$ cat src/rtl/neuron_mac.sv
// Sequential fixed-point neuron: bias plus N_INPUTS streamed w*x products, rescaled and saturated.
// Optional ReLU on the result when NEURON_RELU_EN is defined.
module neuron_mac #(
    parameter int WIDTH     = 8,
    parameter int FRAC      = 6,
    parameter int N_INPUTS  = 4,
    parameter int ACC_WIDTH = 20
) (
    input  logic             clk,
    input  logic             rst,
    input  logic             start,
    input  logic [WIDTH-1:0] b,
    output logic             busy,
    input  logic             in_valid,
    output logic             in_ready,
    input  logic [WIDTH-1:0] w,
    input  logic [WIDTH-1:0] x,
    output logic             out_valid,
    input  logic             out_ready,
    output logic [WIDTH-1:0] out,
    output logic             ovf
);

    localparam int CNT_W = (N_INPUTS > 1) ? $clog2(N_INPUTS) : 1;
    localparam logic signed [ACC_WIDTH-1:0] SAT_MAX = ACC_WIDTH'((2 ** (WIDTH - 1)) - 1);
    localparam logic signed [ACC_WIDTH-1:0] SAT_MIN = -SAT_MAX - ACC_WIDTH'(1);

    typedef enum logic [1:0] {S_IDLE, S_ACCUM, S_FINISH, S_DONE} state_t;

    state_t                        r_state;
    state_t                        w_next;
    logic signed [ACC_WIDTH-1:0]   r_acc;
    logic        [CNT_W-1:0]       r_cnt;
    logic        [WIDTH-1:0]       r_out;
    logic                          r_ovf;

    logic signed [2*WIDTH-1:0]     w_prod;
    logic signed [ACC_WIDTH-1:0]   w_prod_ext;
    logic signed [ACC_WIDTH-1:0]   w_bias;
    logic        [WIDTH:0]         w_sat;
    logic                          w_beat;
    logic                          w_last;

    // Rescale to the input format with truncation toward -inf; returns {clamped, value}.
    function automatic logic [WIDTH:0] f_sat(input logic signed [ACC_WIDTH-1:0] a);
        logic signed [ACC_WIDTH-1:0] r;
        logic [WIDTH:0]              res;
        r = a >>> FRAC;
        if (r > SAT_MAX)
            res = {1'b1, SAT_MAX[WIDTH-1:0]};
        else if (r < SAT_MIN)
            res = {1'b1, SAT_MIN[WIDTH-1:0]};
        else
            res = {1'b0, r[WIDTH-1:0]};
`ifdef NEURON_RELU_EN
        if (res[WIDTH-1])
            res[WIDTH-1:0] = '0;
`endif
        return res;
    endfunction

    assign w_prod     = $signed(w) * $signed(x);
    assign w_prod_ext = ACC_WIDTH'(w_prod);
    assign w_bias     = ACC_WIDTH'($signed(b)) <<< FRAC;
    assign w_sat      = f_sat(r_acc);
    assign w_beat     = (r_state == S_ACCUM) && in_valid;
    assign w_last     = (r_cnt == CNT_W'(N_INPUTS - 1));

    always_ff @(posedge clk) begin
        if (rst)
            r_state <= S_IDLE;
        else
            r_state <= w_next;
    end

    always_comb begin
        w_next = r_state;
        case (r_state)
            S_IDLE:   if (start) w_next = S_ACCUM;
            S_ACCUM:  if (w_beat && w_last) w_next = S_FINISH;
            S_FINISH: w_next = S_DONE;
            S_DONE:   if (out_ready) w_next = S_IDLE;
            default:  w_next = S_IDLE;
        endcase
    end

    always_comb begin
        busy      = (r_state != S_IDLE);
        in_ready  = (r_state == S_ACCUM);
        out_valid = (r_state == S_DONE);
    end

    // Full-precision accumulation; the result register only changes in FINISH so it is stable in DONE.
    always_ff @(posedge clk) begin
        if (rst) begin
            r_acc <= '0;
            r_cnt <= '0;
            r_out <= '0;
            r_ovf <= 1'b0;
        end else begin
            case (r_state)
                S_IDLE: begin
                    if (start) begin
                        r_acc <= w_bias;
                        r_cnt <= '0;
                    end
                end
                S_ACCUM: begin
                    if (w_beat) begin
                        r_acc <= r_acc + w_prod_ext;
                        r_cnt <= r_cnt + CNT_W'(1);
                    end
                end
                S_FINISH: begin
                    r_out <= w_sat[WIDTH-1:0];
                    r_ovf <= w_sat[WIDTH];
                end
                default: ;
            endcase
        end
    end

    assign out = r_out;
    assign ovf = r_ovf;

endmodule

$ cat config.mk
export PLATFORM = asap7
export DESIGN_NAME = neuron_mac
export DESIGN_NICKNAME = d
export VERILOG_FILES = /design/src/rtl/neuron_mac.sv
export SDC_FILE = /design/constraint.sdc
export NUM_CORES = 1
export LEC_CHECK = 0
export ABC_AREA = 1
export BUFFER_PORTS_ARGS = -buffer_cell BUFx4_ASAP7_75t_R
export CELL_PAD_IN_SITES_DETAIL_PLACEMENT = 1
export CELL_PAD_IN_SITES_GLOBAL_PLACEMENT = 1
export CORE_MARGIN = 1.2
export CORE_UTILIZATION = 52
export CORNER = TC
export CTS_CLUSTER_SIZE = 16
export DETAILED_ROUTE_END_ITERATION = 8
export HOLD_SLACK_MARGIN = 3.0
export PLACE_DENSITY = 0.86
export SYNTH_ARGS = -nofsm -noshare
export SYNTH_HDL_FRONTEND = slang
export SYNTH_SLANG_ARGS = --single-unit
export TNS_END_PERCENT = 20
$ cat constraint.sdc
# times in ps, capacitances in fF
create_clock -name clk -period 1540 [get_ports clk]
set_clock_uncertainty 20 [all_clocks]
set_input_delay 77 -clock clk [delete_from_list [all_inputs] [get_ports clk]]
set_output_delay 77 -clock clk [all_outputs]
set_load 3 [all_outputs]
Word level (Yosys, flattened, before mapping)
Cells that the tools add are included.
{"block": "word_totals", "output_inout_bits": 12, "wordCells": 37, "regBits": 33}
{"block": "classes", "addsub": 2, "order_cmp": 2, "n_reduce_logical": 7, "mul": 1, "n_mux": 12, "eq_ne": 8}
{"operator": "$mux W20", "n": 2}
{"operator": "$pmux W20 S2", "n": 1}
{"operator": "$add A20 B16 Y20", "n": 1}
{"operator": "$mux W9", "n": 2}
{"operator": "$mul A8 B8 Y16", "n": 1}
{"operator": "$gt A14 B8 Y1 const B", "n": 1}
{"operator": "$lt A14 B8 Y1 const B", "n": 1}
{"operator": "$mux W2", "n": 5}
{"operator": "$pmux W2 S4", "n": 1}
{"operator": "$eq A2 B2 Y1 const B", "n": 3}
{"operator": "$ne A2 B1 Y1 const B", "n": 3}
{"operator": "$reduce_and A3 Y1", "n": 2}
{"operator": "$pmux W2 S2", "n": 1}
{"operator": "$reduce_bool A2 Y1", "n": 2}
{"operator": "$add A2 B1 Y2 const B", "n": 1}
{"operator": "$eq A2 B1 Y1 const B", "n": 1}
{"operator": "$logic_and A1 B1 Y1", "n": 2}
{"operator": "$logic_not A2 Y1", "n": 1}
{"operator": "$ne A2 B2 Y1 const B", "n": 1}

Logic depth before layout (Yosys ltp)
Gate-level depths: netlist of run 1.
{"block": "logic_depth", "depth_word": 5, "ltp_mapped": 25, "mapped_depth_nobuf": 23}

Worst setup path after synthesis of run 1
Ideal clock, no wire load.
{"block": "synth_timing", "kind": "input to register", "from": "in w[7]", "to": "reg r_acc[19]", "arrival_ps": 709.3, "slack_ps": 789.2, "t_required_ps": 1498.5, "path_stages": 22, "n_path_buf": 3, "path_cell_list": "BUFx12f -> INVx5 -> AOI21x1 -> OA21x2 -> BUFx6f -> BUFx2 -> AO21x1 -> FAx1 -> XOR2x2 -> FAx1 -> XNOR2x2 -> NAND2x1 -> INVx1 -> NOR2x1 -> AND3x1 -> INVx1 -> OAI21x1 -> OAI21x1 -> AND2x2 -> OAI21x1 -> NAND2x1 -> AOI21x1"}
{"block": "synth_via", "elab_chain_len": 4}
{"element": "from (decl)", "line_no": "16", "source": "input logic [WIDTH-1:0] w,"}
{"element": "$mul A8 B8 Y16", "line_no": "62", "source": "assign w_prod = $signed(w) * $signed(x);"}
{"element": "$add A20 B16 Y20", "line_no": "110", "source": "r_acc <= r_acc + w_prod_ext;"}
{"element": "$mux W20", "line_no": "109", "source": "if (w_beat) begin"}
{"element": "$pmux W20 S2", "line_no": "101", "source": "case (r_state)"}
{"element": "to (signal assigned)", "line_no": "104", "source": "r_acc <= w_bias;"}
{"element": "to (signal assigned)", "line_no": "110"}
{"element": "to (decl)", "line_no": "32", "source": "logic signed [ACC_WIDTH-1:0] r_acc;"}
Every way passes these cells. The select of a mux whose other input is x is not followed.
A chain may end at the register's enable or synchronous reset.

Worst setup path after layout of run 1
Same ends and word-level chain as after synthesis.

==> results of run 1 <==
[kinds of logic (layout without fill, tap and decap cells)]
kind of cell | after synthesis | count (layout) | share of synthesized area
simple gates | 180 | 180 | 0.2243
buf+inv | 170 | 192 | 0.1231
compound gates | 152 | 152 | 0.2185
fa+ha+maj | 69 | 69 | 0.1842
xor+xnor | 57 | 57 | 0.1226
flops | 33 | 33 | 0.1272
[worst max-delay path, cell delays in order]
cell	delay, ps
BUFx4	31
INVx5	13
AOI21x1	13
OA21x2	53
XNOR2x2	48
FAx1	140
XOR2x2	62
FAx1	68
XNOR2x2	50
NAND2x1	12
INVx1	14
NOR2x1	22
AND3x1	35
INVx1	12
OAI21x1	18
OAI21x1	19
AND2x2	24
OAI21x1	13
NAND2x1	12
AOI21x1	13
[sequential cells by signal, summed over array words and instances (netlist names)]
signal / cells
r_state: 2
out: 8
ovf: 1
r_acc: 20
r_cnt: 2
[path summary, 6_finish.rpt]
path	depth (start not counted)	slack, ps	endpoint	start
max	20	806	r_acc[19]	w[7]
min	3	33	r_acc[8]	b[2]
max reg2reg	20	858	r_acc[18]	r_acc[6]
min reg2reg	1	42	r_cnt[1]	r_cnt[1]
[final cells by class]
class	count	area share
inverter	144	0.08134
clock buffer	8	0.01178
timing repair buffer	40	0.05072
tap	88	0.03188
multi-input combinational	458	0.7047
sequential	33	0.1196
[synthesized netlist by cell type (all sizes together), types with 8 or more instances]
cell type / n / share of area
OAI21: 30 / 0.046
DFFHQN: 33 / 0.13
OA21: 20 / 0.027
NOR2: 33 / 0.038
FA: 67 / 0.18
NAND3: 8 / 0.020
AND2: 47 / 0.055
XOR2: 41 / 0.088
INV: 144 / 0.087
NAND2: 61 / 0.072
AND3: 11 / 0.013
AO21: 43 / 0.050
XNOR2: 16 / 0.034
BUF: 26 / 0.037
AOI21: 42 / 0.065
[metrics by stage]
step | hold WS [ps] | worst slack (ps) | total power [mW] | util
floorplan | 36.41 | 789.2 | 0.3788 | -
finish | 32.98 | 805.8 | 0.4241 | 0.5651
global placement | 38.87 | 756.0 | 0.3993 | 0.5585
CTS | 32.43 | 802.1 | 0.4263 | 0.5651
global route | 31.52 | 773.6 | 0.4461 | 0.5651
detailed placement | 41.25 | 740.2 | 0.4073 | 0.5585
[routing by layer]
metal / global-route usage / routed length (um) / vias up
M2: 0.2017 / 564 / 2902
M1: - / - / 1921
M7: 0 / 0 / -
M4: 0.009771 / 71 / 15
M6: 0 / 0 / 0
M3: 0.1908 / 758 / 183
M5: 0.01667 / 23 / 0
[power by group through the flow]
| stage | Clock, mW | Combinational, mW | Sequential, mW |
|---|---|---|---|
| after floorplan | 0 | 0.340 | 0.0389 |
| after global placement | 0 | 0.359 | 0.0406 |
| after detailed placement | 0 | 0.367 | 0.0407 |
| after CTS | 0.0197 | 0.367 | 0.0396 |
| after global routing | 0.0206 | 0.385 | 0.0400 |
| final | 0.0195 | 0.365 | 0.0397 |
==> flow_summary_export.csv, run 1 <==
group,metric,value,unit
routing,wl,1419,um
clock_tree,cts_max_path_buffers,2,
timing,fmax,1.362,GHz
power_and_ir_drop,p_per_area,5270,nW/um2
clock_tree,numCtsBuffers,5,
logic_synthesis,netlist_instances,661,
power_and_ir_drop,clkPwrFrac,0.046,
cells_and_area,fillerInstances,1097,
timing,setup_violations,0,
floorplan,num_rows,44,
cells_and_area,multi_input_area,56.72,um2
routing,drc,0,
clock_tree,cts.clk_slew.worst_paths,22,ps
power_and_ir_drop,power_switching,0.2209,mW
power_and_ir_drop,combinationalPowerShare,0.860,
floorplan,die-width,14.46,um
placed_design,place_area,79.53,um2
clock_tree,ctsResizeCount,0,
timing,min_period,734.2,ps
routing,wl_per_cell,1.840,um
logic_synthesis,synth_nets,757,
timing,tightestPinTransition,239.7,ps
placed_design,dp.final_hpwl,1276,um
global_route,grt_pass1_wl,2432,um
cells_and_area,finalInstanceArea,80.48,um2
routing,drt_iter0_drc,108,
setup_path,endpoint_kind,"flip-flop",
power_and_ir_drop,p_leak,60.56,nW
cells_and_area,fin_cells,771,
logic_synthesis,yosysWarnings,1,
run_status,outcome,"finished clean",
placed_design,place_congestion,0.5553,
routing,vias,5021,
timing,hold_violations,0,
timing,grt_setup_unrepaired,"no",
placed_design,portBuffers,40,
clock_tree,hold_buffers,0,
power_and_ir_drop,ir_drop,1.297,mV
logic_synthesis,ys.flop_type,"DFFHQNx1",
setup_path,critPathKind,"in2reg",
cells_and_area,final_common_cell,"INVx1",
timing,drv_slew,0,
global_route,grt_util_all_layers,0.08730,
cells_and_area,num-nets-final,778,
global_route,first_global_vias,5186,
logic_synthesis,async_flop_share,0,
setup_path,cp-start-kind,"primary input",
floorplan,die_h,14.46,um
worst_hold_path,hold_path.class,"in2reg",
power_and_ir_drop,intPower,0.2032,mW
timing,relSlewSlack,0.2509,
routing,vias_per_cell,6.512,
floorplan,pin_count,41,
job,maxCapViolations,0,
clock_tree,htreeDepth,2,
logic_synthesis,synth_seq_cells,33,
timing,fin_setup_tns,0,ps
floorplan,start_util,0.5312,
cells_and_area,layout.area.seq,9.623,um2
floorplan,core,142.4,um2
setup_path,arrival,754,ps
setup_path,cp_max_fo,15,
power_and_ir_drop,p_seq_frac,0.094,
clock_tree,cts.sinks,33,
clock_tree,worstSkewPairLatency,55,ps
cells_and_area,area_delta_synth_final,6.378,%
clock_tree,cts_setup_buffers,0,
clock_tree,root_buffer,"BUFx4",
clock_tree,cts_tree,"built",
setup_path,cp.required,1560,ps
logic_synthesis,synth_area,75.66,um2
routing,dr.pass1.iters,3,
floorplan,die_area,209.1,um2
logic_synthesis,synth_cell_types,42,
routing,final_antenna_net_count,0,
global_route,grt_max_degree,22,
power_and_ir_drop,p_sw_frac,0.5208,
cells_and_area,final_cell_mix,"137 x INVx1, 67 x FAx1, 59 x NAND2x1, 46 x AND2x2, 45 x BUFx4",
logic_synthesis,syn_avg_cell_area,0.1145,um2
placed_design,dp.cells,763,
global_route,overflow,0,
logic_synthesis,yosysSeqAreaShare,0.1272,
cells_and_area,drive_above_1_share,0.2753,
timing,min_period_over_period,0.4767,
cells_and_area,antenna_cells,0,
Power figures use the tool's default switching activity.
==> run 2, diff against run 1 <==
--- a/config.mk
+++ b/config.mk
@@ -10,12 +10,12 @@
 export CELL_PAD_IN_SITES_DETAIL_PLACEMENT = 1
 export CELL_PAD_IN_SITES_GLOBAL_PLACEMENT = 1
 export CORE_MARGIN = 1.2
-export CORE_UTILIZATION = 52
+export CORE_UTILIZATION = 49
 export CORNER = TC
 export CTS_CLUSTER_SIZE = 16
 export DETAILED_ROUTE_END_ITERATION = 8
 export HOLD_SLACK_MARGIN = 3.0
-export PLACE_DENSITY = 0.86
+export PLACE_DENSITY = 0.82
 export SYNTH_ARGS = -nofsm -noshare
 export SYNTH_HDL_FRONTEND = slang
 export SYNTH_SLANG_ARGS = --single-unit
==> constraint.sdc (replaced) <==
# times in ps, capacitances in fF
create_clock -name clk -period 740 [get_ports clk]
set_clock_uncertainty 20 [all_clocks]
set_input_delay 37 -clock clk [delete_from_list [all_inputs] [get_ports clk]]
set_output_delay 37 -clock clk [all_outputs]
set_load 3 [all_outputs]
==> flow_summary_export.csv, run 2 (synthesis gave the netlist of run 1 again) <==
group,metric,value,unit
floorplan,core,150.2,um2
setup_path,endpoint_kind,"flip-flop",
cells_and_area,antenna_cells,0,
cells_and_area,multi_input_area,56.72,um2
timing,min_period,681.8,ps
job,maxCapViolations,0,
routing,wl_m2,582,um
worst_hold_path,min_from,"b[0]",
power_and_ir_drop,ir_drop,2.527,mV
routing,drc,0,
setup_path,cp_max_fo,3,
timing,grt_setup_unrepaired,"no",
clock_tree,root_buffer,"BUFx4",
setup_path,critPathKind,"reg2reg",
clock_tree,ctsResizeCount,0,
timing,relSlewSlack,0.2427,
routing,vias_per_cell,6.411,
setup_path,critPathTopFamily,"adder cells",
setup_path,cp_num_buf_inv,2,
power_and_ir_drop,p_per_area,10800,nW/um2
clock_tree,hold_buffers,6,
setup_path,arrival,702,ps
global_route,first_global_vias,5235,
setup_path,rr_startpoint,"r_acc[4]",
placed_design,place_congestion,0.5517,
clock_tree,cts_setup_buffers,0,
global_route,grt_max_degree,22,
floorplan,die_h,14.83,um
floorplan,pin_count,41,
setup_path,cp-start-kind,"flip-flop",
timing,fin_setup_tns,0,ps
clock_tree,worstSkewPairLatency,54,ps
routing,vias,5033,
floorplan,num_rows,45,
clock_tree,numCtsBuffers,5,
power_and_ir_drop,p_leak,61.35,nW
worst_hold_path,holdPathStages,4,
floorplan,die-width,14.83,um
timing,hold_violations,0,
routing,wl,1444,um
placed_design,dp_worst_setup_slack,12.94,ps
placed_design,portBuffers,40,
cells_and_area,final_common_cell,"INVx1",
clock_tree,cts_tree,"built",
placed_design,dp.final_hpwl,1293,um
setup_path,path_cells,"FAx1 > INVx1 > FAx1 > AND2x2 > FAx1 > XNOR2x2 > FAx1 > FAx1 > INVx1 > MAJx2 > AO21x1 > AND4x1 > NAND2x1 > OAI21x1 > OAI21x1 > AND2x2 > OAI21x1 > NAND2x1 > AOI21x1",
global_route,overflow,0,
floorplan,die_area,219.8,um2
cells_and_area,final_cell_mix,"137 x INVx1, 67 x FAx1, 59 x NAND2x1, 46 x AND2x2, 45 x BUFx4",
worst_hold_path,hold_end,"r_acc[6]",
setup_path,r2r_setup_slack,58,ps
setup_path,cp.required,761,ps
clock_tree,cts.clk_slew.worst_paths,21,ps
routing,dr_wl_m4,70,um
setup_path,slowest_stage,"DFFHQNx1",
setup_path,reg2reg_to,"r_acc[19]",
clock_tree,cts_max_path_buffers,2,
setup_path,critPathMaxStageDelay,68,ps
timing,drv_slew,0,
setup_path,reg2reg_depth,19,
routing,final_antenna_net_count,0,
timing,setup_violations,0,
routing,route.m3.wl,768,um
clock_tree,htreeDepth,2,
cells_and_area,area_delta_synth_final,7.496,%
worst_hold_path,hold_path.class,"in2reg",
cells_and_area,layout.area.seq,9.623,um2
cells_and_area,largest_reg_flops,20,
timing,fin_ws,58.20,ps
cells_and_area,fillerInstances,1136,
setup_path,cpMostUsedCell,"FAx1",
routing,wl_per_cell,1.839,um
routing,drt_iter0_drc,106,
run_status,outcome,"finished clean",
routing,dr.pass1.iters,4,
timing,fmax,1.467,GHz
global_route,grt_util_all_layers,0.08158,
cells_and_area,largest-register,"r_acc",
timing,min_period_over_period,0.9214,
cells_and_area,num-nets-final,790,
floorplan,start_util,0.5035,
global_route,grt_pass1_wl,2442,um
clock_tree,cts.sinks,33,
timing,tightestPinTransition,242.3,ps
cells_and_area,drive_above_1_share,0.2878,
## run 2: how the worst max path moves through the flow
| stage | from | to | slack [ps] | cells after the start |
|---|---|---|---|---|
| 3_3_place_gp | x[7] | r_acc[18] | 24 | 23 |
| 3_5_place_dp | w[7] | r_acc[19] | 13 | 20 |
| 4_1_cts | r_acc[4] | r_acc[19] | 48 | 19 |
| 2_1_floorplan | w[7] | r_acc[19] | 29 | 22 |
| 6_report | r_acc[4] | r_acc[19] | 58 | 19 |
| 5_1_grt | r_acc[4] | r_acc[19] | 21 | 19 |
## run 2: layout make-up
| type | instances | area share |
|---|---|---|
| multi-input combinational | 458 | 0.6974 |
| sequential | 33 | 0.1183 |
| inverter | 144 | 0.08049 |
| clock inverter | 1 | 0.0008964 |
| tap | 90 | 0.03227 |
| clock buffer | 7 | 0.008605 |
| timing repair buffer | 52 | 0.06203 |
## run 2: metrics by stage
step / hold slack, ps / util / cells / instance area [um2] / power [mW]
detailed placement: 40.59 / 0.5332 / 771 / 80.12 / 0.8510
global route: 7.857 / 0.5413 / 785 / 81.33 / 0.9207
floorplan: 27.12 / - / 661 / 75.66 / 0.7882
finish: 8.400 / 0.5413 / 785 / 81.33 / 0.8784
global placement: 39.15 / 0.5332 / 771 / 80.12 / 0.8380
CTS: 7.557 / 0.5413 / 785 / 81.33 / 0.8844
## run 2: where the power goes
part	leakage (nW)	switching, mW	total, mW	internal, mW
sequential	7.36	0.0137	0.0826	0.0689
clock	0.878	0.0177	0.0342	0.0165
combinational	53.1	0.425	0.762	0.336
total	61.4	0.456	0.878	0.422
## run 2: metal layers
metal,track usage,share of wire,up-vias
M1,-,-,1943
M2,0.1878,0.40,2903
M3,0.1795,0.53,166
M4,0.01018,0.048,21
M5,0.01299,0.015,0
M6,0,0,0
M7,0,0,-
## run 2: worst reg2reg max path, delay by kind of cell (launching register included)
kind                     cells  stage delay (ps)
buffers and inverters        2               43
AND/OR/NAND/NOR              5              129
AO/OA/AOI/OAI                5               86
flip-flops                   1               68
XOR/XNOR                     1               50
adder cells (fa/ha/maj)      6              272
